===== config.mk =====
export PLATFORM = ihp-sg13g2
export DESIGN_NAME = ball_mover
export DESIGN_NICKNAME = d
export VERILOG_FILES = /design/src/rtl/ball_mover.sv
export SDC_FILE = /design/constraint.sdc
export NUM_CORES = 1
export LEC_CHECK = 0
export BUFFER_PORTS_ARGS = -buffer_cell sg13g2_buf_1
export CAP_MARGIN = 20
export CORE_MARGIN = 20
export CORE_UTILIZATION = 57
export CTS_BUF_LIST = sg13g2_buf_2
export DETAILED_ROUTE_END_ITERATION = 7
export GPL_TIMING_DRIVEN = 0
export PLACE_DENSITY = 0.82
export SETUP_SLACK_MARGIN = 0.15
export SYNTH_ARGS = -nofsm -noshare
export SYNTH_HDL_FRONTEND = slang
export SYNTH_SLANG_ARGS = --single-unit

===== constraint.sdc =====
create_clock -name clk -period 1.11 [get_ports clk]
set_input_delay 0.222 -clock clk [delete_from_list [all_inputs] [get_ports clk]]
set_output_delay 0.222 -clock clk [all_outputs]
set_load 0.05 [all_outputs]

===== src/rtl/ball_mover.sv =====
// Ball motion controller for the four-paddle pong playfield: advances the ball
// one diagonal cell every TICK_DIV clocks, bounces on paddle hits, scores misses.
module ball_mover #(
  parameter int WIDTH        = 16,
  parameter int BIT_OF_WIDTH = 4,
  parameter int TICK_DIV     = 4
) (
  input  logic                      clk,
  input  logic                      rst,
  input  logic                      start_i,
  input  logic [1:0]                serve_dir_i,
  input  logic                      pause_i,
  input  logic [1:0]                collide_i,
  output logic [2*BIT_OF_WIDTH-1:0] pos_o,
  output logic [1:0]                dir_o,
  output logic                      step_o,
  output logic [3:0]                miss_side_o,
  output logic                      running_o
);

  localparam int CW = $clog2(TICK_DIV);
  localparam logic [BIT_OF_WIDTH-1:0] CENTRE   = BIT_OF_WIDTH'(WIDTH / 2 - 1);
  localparam logic [BIT_OF_WIDTH-1:0] EDGE_HI  = BIT_OF_WIDTH'(WIDTH - 1);
  localparam logic [CW-1:0]           CNT_LAST = CW'(TICK_DIV - 1);

  typedef enum logic [1:0] {S_IDLE, S_RUN, S_SCORE} state_e;

  state_e                  state_q, state_d;
  logic [CW-1:0]           cnt_q, cnt_d;
  logic [BIT_OF_WIDTH-1:0] x_q, x_d, y_q, y_d;
  logic [1:0]              dir_q, dir_d;
  logic                    step_q, step_d;
  logic [3:0]              miss_q, miss_d;

  // Candidate move for this cycle; only committed on a step edge.
  logic [1:0]              dir_new;
  logic [BIT_OF_WIDTH-1:0] x_step, y_step;
  logic [3:0]              hit;

  // y_collide (left/right paddle) flips the x direction and vice versa.
  assign dir_new = dir_q ^ {collide_i[0], collide_i[1]};
  assign x_step  = dir_new[1] ? x_q + BIT_OF_WIDTH'(1) : x_q - BIT_OF_WIDTH'(1);
  assign y_step  = dir_new[0] ? y_q + BIT_OF_WIDTH'(1) : y_q - BIT_OF_WIDTH'(1);
  assign hit     = {y_step == '0, y_step == EDGE_HI, x_step == '0, x_step == EDGE_HI};

  always_comb begin
    // NOTE: every _d gets a default before the case so no path leaves it unassigned (no latches).
    state_d = state_q;
    cnt_d   = cnt_q;
    x_d     = x_q;
    y_d     = y_q;
    dir_d   = dir_q;
    step_d  = 1'b0;
    miss_d  = miss_q;
    unique case (state_q)
      S_IDLE: begin
        x_d    = CENTRE;
        y_d    = CENTRE;
        cnt_d  = '0;
        miss_d = '0;
        if (start_i) begin
          dir_d   = serve_dir_i;
          state_d = S_RUN;
        end
      end
      S_RUN: begin
        if (!pause_i) begin
          if (cnt_q == CNT_LAST) begin
            cnt_d  = '0;
            dir_d  = dir_new;
            x_d    = x_step;
            y_d    = y_step;
            step_d = 1'b1;
            if (hit != 4'b0000) begin
              miss_d  = hit;
              state_d = S_SCORE;
            end
          end else begin
            cnt_d = cnt_q + CW'(1);
          end
        end
      end
      S_SCORE: begin
        state_d = S_IDLE;
        x_d     = CENTRE;
        y_d     = CENTRE;
        cnt_d   = '0;
        miss_d  = '0;
      end
      default: state_d = S_IDLE;
    endcase
  end

  always_ff @(posedge clk) begin
    // NOTE: state registers use non-blocking assignments so every register sees pre-edge values.
    if (rst) begin
      state_q <= S_IDLE;
      cnt_q   <= '0;
      x_q     <= CENTRE;
      y_q     <= CENTRE;
      dir_q   <= 2'b00;
      step_q  <= 1'b0;
      miss_q  <= 4'b0000;
    end else begin
      state_q <= state_d;
      cnt_q   <= cnt_d;
      x_q     <= x_d;
      y_q     <= y_d;
      dir_q   <= dir_d;
      step_q  <= step_d;
      miss_q  <= miss_d;
    end
  end

  assign pos_o       = {x_q, y_q};
  assign dir_o       = dir_q;
  assign step_o      = step_q;
  assign miss_side_o = miss_q;
  assign running_o   = (state_q == S_RUN);

endmodule


**Yosys cells after proc, flatten, opt, wreduce, memory -nomap -nowiden**

Cells that the tools add are included.

- Register bits: 19
- Logic and storage cells: 61
- Output and inout bits: 16

- Bitwise logic cells: 2
- Equality and inequality tests: 9
- Multiplexer cells: 25
- Reduce and logical (&&, ||, !) cells: 13
- Add/subtract/negate cells: 5

Operator list:

| cell | count |
|---|---|
| 4-bit two-way mux | 9 |
| 4-bit one-hot mux with 2 select lines | 3 |
| 2-bit two-way mux | 9 |
| 2-bit one-hot mux with 2 select lines | 3 |
| 4-bit AND reduction | 3 |
| 4-bit by 1-bit adder with 4-bit output, second input constant | 2 |
| 4-bit == test, second input constant | 2 |
| 4-bit zero test | 2 |
| 4-bit by 1-bit subtractor with 4-bit output, second input constant | 2 |
| 2-bit == test, second input constant | 2 |
| 2-bit by 1-bit inequality test with 1-bit output, second input constant | 2 |
| 2-bit inequality test, second input constant | 2 |
| 2-bit nonzero test | 2 |
| 4-bit nonzero test | 1 |
| 3-bit AND reduction | 1 |
| 3-bit OR reduction | 1 |
| 2-bit by 1-bit adder with 2-bit output, second input constant | 1 |
| 2-bit by 1-bit == test with 1-bit output, second input constant | 1 |
| 2-bit zero test | 1 |
| 2-bit AND reduction | 1 |
| 2-bit OR reduction | 1 |
| 2-bit bitwise XOR | 1 |
| 1-bit two-way mux | 1 |
| 1-bit NOT | 1 |

**Depth between registers and ports, before layout**

Gate-level depths: netlist (run 1).

- Depth in word-level cells: 8
- Gate-level depth with buffers: 7
- Gate-level depth less buffers: 4

**Worst setup path before layout (run 1)**

OpenSTA, ideal clock, no wires.

- Path type: register to register
- Start: reg dir_q[1], in the netlist dir_o[1]
- End: reg x_q[3]
- Required time: 0.979 ns
- Slack: -0.040 ns
- Arrival: 1.019 ns
- Period minus slack after synthesis: 1.150 ns
- Stages on the path, launching flop included: 5
- Buffers on the path: 0
- Path through: dfrbpq_1 > xnor2_1 > mux2_1 > or3_1 > a21oi_1

- Cells in the longest elaborated chain, start to end: 5

RTL lines:

| element | line | source |
|---|---|---|
| start, declared | 31 | `logic [1:0] dir_q, dir_d;` |
| start signal, assigned | 109 | `dir_q <= dir_d;` |
| 2-bit bitwise XOR | 41 | `assign dir_new = dir_q ^ {collide_i[0], collide_i[1]};` |
| 4-bit two-way mux | 42 | `assign x_step = dir_new[1] ? x_q + BIT_OF_WIDTH'(1) : x_q - BIT_OF_WIDTH'(1);` |
| 4-bit two-way mux | 68 | `if (cnt_q == CNT_LAST) begin` |
| 4-bit two-way mux | 67 | `if (!pause_i) begin` |
| 4-bit one-hot mux with 2 select lines | 55 | `unique case (state_q)` |
| end signal, assigned | 99 | `x_q <= CENTRE;` |
| end signal, assigned | 107 | `x_q <= x_d;` |
| end, declared | 30 | `logic [BIT_OF_WIDTH-1:0] x_q, x_d, y_q, y_d;` |

Every way passes these cells. The select of a mux whose other input is x is not followed.
A chain may end at the register's enable or synchronous reset.

**Worst setup path after layout (run 1)**

- Start: reg cnt_q[0]
- End: reg y_q[1]

- Cells in the longest elaborated chain, start to end: 3

RTL lines:

| element | line | source |
|---|---|---|
| start, declared | 29 | `logic [CW-1:0] cnt_q, cnt_d;` |
| start signal, assigned | 106 | `cnt_q <= cnt_d;` |
| 2-bit == test | 68 |  |
| 2-bit by 1-bit inequality test with 1-bit output (no line) | -- |  |
| 3-bit AND reduction (no line) | -- |  |
| end signal, assigned | 108 | `y_q <= y_d;` |
| end, declared | 30 |  |

Every way passes these cells.

==> reports/metrics.cfg, run 1 <==
[sta]
fmax_ghz = 0.823
rsz0062_at_grt = true
fin_worst_skew_ns = 0.0108
period_share = 1.10
hold_viol = 0
setup_slack_ns = -0.106
layout_min_cycle_time_ns = 1.22
setup_violations = 8
max-slew-margin-rel = 0.871
drv_fanout = 0
tightest_slew_ns = 0.324
slew_viol_final = 0

[die]
ios = 24
die-area_mm2 = 0.0104
coreArea_mm2 = 0.00351
initial_core_util = 0.628
tap_cells = 0
num_rows = 15
die_w_um = 102
die_h_um = 102

[placed_design]
io_buffers = 23
gp_congestion = 0.473
dp_hpwl_mm = 3.47
dpl_cell_area_mm2 = 0.00259
dp_slack_ns = -0.369

[logic_synthesis]
synth-simple-area-share = 0.251
ys.flop_type = dfrbpq_1
synth_seq_cells = 19
synth_cells = 132
ys_seq_area_frac = 0.422
synth_comb_area_leader = simple AND/OR/NAND/NOR gates
syn_area_mm2 = 0.00221
synthXorXnorAreaFrac = 0.0395
synth_compound_area_frac = 0.118
yosysWarningCount = 1
synth_cell_types = 28
synthMuxAreaShare = 0.0929
syn_area_per_cell_um2 = 16.7

[clocking]
worstSkewPairLatency_ns = 0.19
clock_path_buffers = 2
cts_made_buffers = 5
clk_pin_slew_worst_paths_ns = 0.07
cts_tree = done
clock_sinks = 19
htree_num_levels = 2
clockRootBuffer = buf_2

[drt]
totalWireLength_mm = 5.47
drc_errors = 0
dr.pass1.iters = 4
via_per_inst = 6.11
drtIter0Drc = 129
metal2Wirelength_mm = 3.04
wl_metal4_um = 472
final_antenna_net_count = 0
wl_metal3_mm = 1.96
vias = 1278
routedWlPerCell_um = 26.2

[worst_setup_path]
startpoint = cnt_q[0]
slowest_delay_ns = 0.21
crit_chain = nand3b_1 -> buf_4 -> buf_8 -> nand2b_2 -> buf_8 -> buf_16 -> buf_16 -> o21ai_1 -> nand3b_1
cp.required_ns = 1.16
critical_path_arrival_ns = 1.27
reg2reg_from = cnt_q[0]
worstSetupPathType = flop to flop
start_kind = flop
cp_num_buf_inv = 5
slowest_stage = dfrbpq_2
cp_max_fo = 8
crit_path_end_kind = flop
crit_family = buffers and inverters

[global_routing]
grt_max_degree = 9
antenna_found_initial = 0
grt_pass1_wl_mm = 7.56
grt_overflow = 0
gr-usage-all-layers = 0.0654
grt_pass1_vias = 1165

[pwr]
swShare = 0.190
p_switching_mw = 0.255
leakagePower_nw = 55.0
p_clk_frac = 0.222
power_mw = 1.35
ir_drop_mv = 4.15
p_int_mw = 1.09
pwr-share-seq = 0.672
power_density_mw_per_mm2 = 439
p_comb_frac = 0.106

[worst_hold_path]
hp-class = input pin to flop
hp-start = rst

[layout]
fin_nets = 216
final_cell_area_mm2 = 0.00307
syn2layout_area_growth_pct = 39.1
antenna_cells = 0
drive_above_1_share = 0.234
fillers = 119

[status]
status = finished, violations left
violations = negative setup slack

[job]
cap_violations = 0

[sequential cells by signal, indices dropped and copies added (netlist names)]
name         flops
miss_side_o      4
dir_o            2
y_q              4
step_o           1
state_q          2
cnt_q            2
x_q              4
[cells in the final DEF (no fill, tap or decap), types with 4 or more instances in the layout]
cell	count
xnor2_1	6
buf_4	4
inv_1	6
nand3_1	11
dfrbpq_2	7
tiehi	19
nor3_1	8
o21ai_1	14
buf_8	7
dfrbpq_1	12
buf_2	14
buf_16	5
buf_1	34
or3_1	6
mux2_1	8
nor2_1	8
nand3b_1	5
a21oi_1	8
a22oi_1	4
[power groups by stage]
stage,sequential (mW),combinational (mW),clock [mW]
floorplan,0.927,0.0776,0
global placement,0.920,0.106,0
detailed placement,0.921,0.112,0
CTS,0.906,0.131,0.285
global route,0.904,0.152,0.323
finish,0.905,0.143,0.299
[cells in the mapped netlist (2+ instances only)]
library cell / instances / area (um2)
a21oi_1: 10 / 90.7
a22oi_1: 4 / 43.4
and3_1: 2 / 25.4
buf_4: 4 / 58.1
dfrbpq_1: 19 / 931
inv_1: 5 / 27.2
mux2_1: 8 / 145
mux2_2: 3 / 59.9
nand2_1: 2 / 14.5
nand2b_1: 2 / 18.1
nand3_1: 11 / 99.8
nand3b_1: 5 / 63.5
nor2_1: 8 / 58.1
nor2b_1: 2 / 18.1
nor3_1: 9 / 81.6
nor3_2: 2 / 32.7
o21ai_1: 14 / 127
or2_1: 2 / 18.1
or3_1: 6 / 76.2
xnor2_1: 6 / 87.1
[through the flow]
step	utilization	cells	TNS, ns	hold WS [ns]
floorplan	-	150	0	0.275
global placement	0.718	173	-0.334	0.300
detailed placement	0.739	183	-3.05	0.309
CTS	0.819	201	0	0.196
global route	0.874	209	-1.19	0.200
finish	0.874	209	-0.336	0.208
[routing by layer]
layer | GRT usage | share of wire
Metal2 | 0.190 | 0.56
Metal5 | 0 | 0
Metal3 | 0.0855 | 0.36
Metal4 | 0 | 0.086
[repair_timing]
item                                    CTS  global route
pin swaps                                 5             8
endpoints found under the setup margin   18            19
hold buffers                              0             0
setup buffers                            10             8
resized for setup                        24            17
hold endpoints to repair                  0             0
[cell type report]
cell class                 instances  area, um2  area share
clock buffer                       7       63.5      0.0207
multi-input combinational        100       1120       0.366
sequential                        19        943       0.307
inverter                           6       34.5      0.0112
buffer                             6        154      0.0502
tie                               19        138      0.0449
timing repair buffer              51        606       0.197
clock inverter                     1       5.44     0.00177
[logic make-up (layout without fill, tap and decap cells)]
group,count (synthesis),after routing
xor+xnor,6,6
compound gates,28,28
mux,11,11
buf+inv,12,71
simple gates,55,55
other cells,1,19
flops,19,19
[worst reg2reg max path, stage by stage, from the launching register on]
cell and delay, ns:
dfrbpq_2 0.21, nand3b_1 0.12, buf_4 0.11, buf_8 0.07
nand2b_2 0.11, buf_8 0.09, buf_16 0.07, buf_16 0.07
o21ai_1 0.10, nand3b_1 0.13
[final timing paths]
| kind | cells after the start | to | slack, ns |
|---|---|---|---|
| worst max register to register | 9 | y_q[1] | -0.11 |
| worst min-delay path | 2 | dir_o[1] | 0.21 |
| worst min register to register | 2 | miss_side_o[2] | 0.33 |
| worst max-delay path | 9 | y_q[1] | -0.11 |
(Power assumes the default switching activity.)
==> run 2: changes to the inputs <==
Settings changed: TNS_END_PERCENT from default to 5.
==> run 2 against run 1 <==
The flow now finishes without violations. Worst setup slack gained 0.12 ns. First-iteration DRC count down 17%. Non-clock buffer count down 11. Sequential power about the same. Critical path type unchanged. Critical endpoint is now y_q[2]. Largest cell class unchanged. Largest power group unchanged.
==> reports/metrics.cfg, run 2 (synthesized netlist as in run 1, its figures left out) <==
[status]
status = finished clean

[pwr]
pwr-share-seq = 0.685  ; +0.013
p_clk_frac = 0.219  ; -0.003
power_density_mw_per_mm2 = 471  ; +7.4%
power_mw = 1.32  ; -1.9%
ir_drop_mv = 5.76  ; +39%
swShare = 0.181  ; -0.00898
p_comb_frac = 0.096  ; -0.010
p_switching_mw = 0.239  ; -6.5%
p_int_mw = 1.08  ; -0.77%
leakagePower_nw = 63.2  ; +15%

[worst_setup_path]
crit_family = buffers and inverters
crit_chain = nand3b_1 -> buf_4 -> buf_8 -> nand2b_2 -> buf_8 -> buf_16 -> buf_16 -> o21ai_1 -> nand3b_1
critical_path_arrival_ns = 1.17  ; -0.10 ns
slowest_delay_ns = 0.20  ; about the same
cp.required_ns = 1.18  ; +0.02 ns
cp_max_fo = 8  ; unchanged
crit_path_end_kind = flop
cp_num_buf_inv = 5  ; unchanged
worstSetupPathType = flop to flop
slowest_stage = dfrbpq_2
start_kind = flop

[clocking]
htree_num_levels = 2  ; unchanged
clockRootBuffer = buf_2
clock_path_buffers = 2  ; unchanged
worstSkewPairLatency_ns = 0.20  ; about the same
cts_made_buffers = 5  ; unchanged
clk_pin_slew_worst_paths_ns = 0.07  ; about the same
hold_buffers = 0  ; unchanged
clock_sinks = 19  ; unchanged
cts_tree = done

[die]
tap_cells = 0  ; unchanged
die-area_mm2 = 0.0104  ; unchanged
die_w_um = 102  ; unchanged
ios = 24  ; unchanged
num_rows = 15  ; unchanged
initial_core_util = 0.628  ; unchanged
die_h_um = 102  ; unchanged
coreArea_mm2 = 0.00351  ; unchanged

[sta]
max-slew-margin-rel = 0.888  ; +0.0175
layout_min_cycle_time_ns = 1.10  ; -0.117 ns
fin_worst_skew_ns = 0.0147  ; +0.00392 ns
drv_fanout = 0  ; unchanged
period_share = 0.990  ; -0.105
fmax_ghz = 0.910  ; +11%
hold_ws_ns = 0.194  ; -0.0135 ns
slew_viol_final = 0  ; unchanged
tightest_slew_ns = 0.280  ; -0.0438 ns
rsz0062_at_grt = true
hold_viol = 0  ; unchanged
setup_violations = 0  ; -8

[placed_design]
gp_congestion = 0.511  ; +7.9%
dp_hpwl_mm = 3.36  ; -3.2%
io_buffers = 23  ; unchanged

[global_routing]
grt_overflow = 0  ; unchanged
grt_pass1_vias = 1124  ; -3.5%
grt_pass1_wl_mm = 7.22  ; -4.5%
grt_max_degree = 9  ; unchanged
gr-usage-all-layers = 0.0627  ; -0.00266
antenna_found_initial = 0  ; unchanged

[layout]
drive_above_1_share = 0.177  ; -0.0577
mostFrequentLayoutCell = buf_1
antenna_cells = 0  ; unchanged
fin_nets = 205  ; -5.1%
final_cell_mix = 33 x buf_1, 19 x tiehi, 15 x dfrbpq_1
syn2layout_area_growth_pct = 27.1

[drt]
routedWlPerCell_um = 22.6  ; -14%
via_per_inst = 5.70  ; -6.8%
vias = 1128  ; -12%
drc_errors = 0  ; unchanged
totalWireLength_mm = 4.48  ; -18%
final_antenna_net_count = 0  ; unchanged
dr.pass1.iters = 4  ; unchanged
drtIter0Drc = 107  ; -17%

[worst_hold_path]
hp-class = input pin to flop

[job]
cap_violations = 0  ; unchanged

## run 2: cell count changes in the layout (fill, tap and decap cells not counted), sizes merged
cell  delta
buf     -11
## run 2: timing repair
action / in CTS / in global routing
setup endpoints to repair: 17 / 20
pin swaps: 4 / 7
resized for setup: 13 / 2
setup buffers: 7 / 0
## run 2: metal layers
metal / vias up / global-route usage / part of all wire / wire length, um
Metal4: 0 / 0.00368 / 0.055 / 248
Metal2: 480 / 0.179 / 0.58 / 2570
Metal5: - / 0 / 0 / 0
Metal3: 55 / 0.0821 / 0.37 / 1650
Metal1: 593 / - / - / -
## run 2: final timing paths
kind | start | end | slack [ns] | cells past startpoint
max | cnt_q[0] | y_q[2] | 0.01 | 9
min | rst | dir_o[0] | 0.19 | 2
max reg2reg | cnt_q[0] | y_q[2] | 0.01 | 9
min reg2reg | miss_side_o[2] | miss_side_o[2] | 0.33 | 2
## run 2: cell type report
class / instances / area, um2
clock buffers: 7 / 63.5
inverters: 6 / 34.5
tie cells: 19 / 138
flip-flops and latches: 19 / 938
repair buffers: 40 / 379
clock inverters: 1 / 5.44
multi-input cells: 100 / 1120
fillers: 142 / 706
plain buffers: 6 / 127
## run 2: metrics by stage
| stage | cell area, um2 | TNS, ns | worst slack [ns] | cells | utilization |
|---|---|---|---|---|---|
| after floorplan | 2340 | 0 | 0.0717 | 150 | - |
| after global placement | 2510 | -0.448 | -0.0777 | 173 | 0.714 |
| after detailed placement | 2580 | -2.66 | -0.368 | 183 | 0.735 |
| after CTS | 2800 | 0 | 0.0160 | 198 | 0.797 |
| after global routing | 2810 | -0.302 | -0.0544 | 198 | 0.799 |
| final | 2810 | 0 | 0.0112 | 198 | 0.799 |
## run 2: power groups by stage
stage	Combinational, mW	Clock, mW	Sequential, mW
3_3_place_gp	0.106	0	0.920
4_1_cts	0.124	0.296	0.905
6_report	0.127	0.290	0.905
3_5_place_dp	0.110	0	0.921
5_1_grt	0.137	0.326	0.903
2_1_floorplan	0.0772	0	0.927
==> run 3: changes to the inputs <==
Settings changed: CORE_AREA from default to 20 20 83 86, CORE_MARGIN 20 to default, CORE_UTILIZATION 57 to default, DIE_AREA from default to 0 0 103 106, PLACE_DENSITY 0.82 to 0.81.
Clock period 1.11 ns to 1.3 ns, I/O delays scaled along.
==> run 3 against run 2 <==
Worst hold slack gained 0.061 ns. Largest power group unchanged. Die area is 4.5% higher. Flip-flop and latch count did not move. Critical endpoint is now state_q[0]. Clock power fell by 16%. Global-route usage is 0.47 points lower. Sequential power is 15% lower. Critical path depth decreased by 3. Design area shrank 0.58%. Sequential share of layout area increased by 0.13 points. First-iteration DRC count down 16%.
==> reports/metrics.cfg, run 3 (synthesized netlist as in run 1, its figures left out) <==
[worst_setup_path]
cpMostUsedCell = a21oi_1
crit_chain = buf_4 -> buf_1 -> nand3_1 -> mux2_2 -> a21oi_1 -> a21oi_1
worstSetupPathType = flop to flop
cp_max_fo = 8  ; unchanged
slowest_delay_ns = 0.21  ; about the same
slowest_stage = dfrbpq_1
cp.required_ns = 1.37  ; +0.19 ns
cp_num_buf_inv = 2  ; -3
critical_path_arrival_ns = 1.16  ; about the same
crit_path_end_kind = flop
crit_family = buffers and inverters
start_kind = flop

[pwr]
leakagePower_nw = 76.9  ; +22%
ir_drop_mv = 4.27  ; -26%
power_density_mw_per_mm2 = 401  ; -15%

[die]
die_h_um = 106  ; +3.7%
tap_cells = 0  ; unchanged
coreArea_mm2 = 0.00377  ; +7.5%
die_w_um = 103  ; +0.77%
ios = 24  ; unchanged
die-area_mm2 = 0.0109  ; +4.5%
initial_core_util = 0.585  ; -0.0438
num_rows = 16  ; +1

[placed_design]
dpl_cell_area_mm2 = 0.00258  ; about the same
gp_congestion = 0.530  ; +3.9%
io_buffers = 23  ; unchanged
dp_slack_ns = -0.224  ; +0.144 ns
dp_cells = 183  ; unchanged
dp_hpwl_mm = 3.27  ; -2.7%

[sta]
fmax_ghz = 0.913  ; +0.32%
hold_ws_ns = 0.255  ; +0.0606 ns
period_share = 0.843  ; -0.147
max-slew-margin-rel = 0.881  ; -0.00751
setup_slack_ns = 0.205  ; +0.193 ns
drv_fanout = 0  ; unchanged
setup_violations = 0  ; unchanged
rsz0062_at_grt = true
layout_min_cycle_time_ns = 1.10  ; -0.00346 ns
fin_worst_skew_ns = 0.0122  ; -0.00254 ns
slew_viol_final = 0  ; unchanged
hold_viol = 0  ; unchanged
tightest_slew_ns = 0.299  ; +0.0188 ns

[layout]
mostFrequentLayoutCell = buf_1
antenna_cells = 0  ; unchanged
fin_nets = 207  ; +0.98%
final_core_util = 0.739  ; -0.0600
final_cell_area_mm2 = 0.00279  ; -0.58%
drive_above_1_share = 0.155  ; -0.0218
fillers = 181  ; +27%
finalNonFillerCells = 200  ; +1.0%
syn2layout_area_growth_pct = 26.4
final_cell_mix = 36 x buf_1, 19 x tiehi, 16 x dfrbpq_1

[drt]
routedWlPerCell_um = 21.8  ; -3.5%
drtIter0Drc = 90  ; -16%
vias = 1153  ; +2.2%
via_per_inst = 5.77  ; +1.2%
totalWireLength_mm = 4.36  ; -2.5%
drc_errors = 0  ; unchanged
final_antenna_net_count = 0  ; unchanged
dr.pass1.iters = 4  ; unchanged

[global_routing]
grt_max_degree = 9  ; unchanged
gr-usage-all-layers = 0.0580  ; -0.00474
grt_overflow = 0  ; unchanged
grt_use_metal4 = 0.00276  ; -0.000921
grt_use_metal2 = 0.170  ; -0.00882
grt-busiest-layer = Metal2
antenna_found_initial = 0  ; unchanged
grt_pass1_vias = 1076  ; -4.3%
grtUsagemetal3 = 0.0744  ; -0.00769
grt_pass1_wl_mm = 6.78  ; -6.2%

[clocking]
clockRootBuffer = buf_2
cts_tree = done
clock_path_buffers = 2  ; unchanged
htree_num_levels = 2  ; unchanged
worstSkewPairLatency_ns = 0.20  ; about the same
clock_sinks = 19  ; unchanged
clk_pin_slew_worst_paths_ns = 0.07  ; about the same
cts_made_buffers = 5  ; unchanged

[worst_hold_path]
hp-class = input pin to flop

[job]
cap_violations = 0  ; unchanged

[status]
status = finished clean

run 3: worst register-to-register path: cells and delay by family, from the launching register on:
family	cells	stage delay (ns)
AO/OA/AOI/OAI	2	0.17
multiplexers	1	0.21
AND/OR/NAND/NOR	1	0.13
flip-flops	1	0.21
buffers and inverters	2	0.25
run 3: cell type report:
class / instances / area [um2] / share of cell area
multi-input combinational: 100 / 1110 / 0.397
sequential: 19 / 936 / 0.336
timing repair buffer: 42 / 377 / 0.135
tie: 19 / 138 / 0.0494
buffer: 6 / 127 / 0.0455
clock buffer: 7 / 63.5 / 0.0228
inverter: 6 / 34.5 / 0.0124
clock inverter: 1 / 5.44 / 0.00195
run 3: routing by layer:
layer / part of all wire / wire length, um / vias to the layer above
Metal4: 0.090 / 392 / 0
Metal2: 0.54 / 2370 / 483
Metal1: - / - / 600
Metal3: 0.37 / 1600 / 70
Metal5: 0 / 0 / -
run 3: path summary, 6_finish.rpt:
check                      start             end  slack, ns  cells after the start
hold / removal               rst        dir_o[1]       0.25                      2
hold reg to reg   miss_side_o[0]  miss_side_o[0]       0.32                      2
setup / recovery          y_q[1]      state_q[0]       0.20                      6
setup reg to reg          y_q[1]      state_q[0]       0.20                      6
run 3: metrics by stage:
stage	power, mW	setup TNS [ns]
5_1_grt	1.16	0
3_5_place_dp	0.880	-1.18
2_1_floorplan	0.857	0
6_report	1.12	0
3_3_place_gp	0.875	0
4_1_cts	1.12	0
run 3: what timing repair did:
| action | in CTS | in global routing |
|---|---|---|
| resized for setup | 8 | 5 |
| pin swaps | 0 | 5 |
| setup buffers | 2 | 7 |
| setup endpoints to repair | 8 | 10 |
| hold buffers | 0 | 0 |
| cloned | 0 | 0 |
run 3: power by group:
| group | internal [mW] | switching, mW |
|---|---|---|
| Combinational | 0.0453 | 0.0572 |
| Sequential | 0.768 | 0.00536 |
| Clock | 0.108 | 0.136 |
| Total | 0.921 | 0.198 |
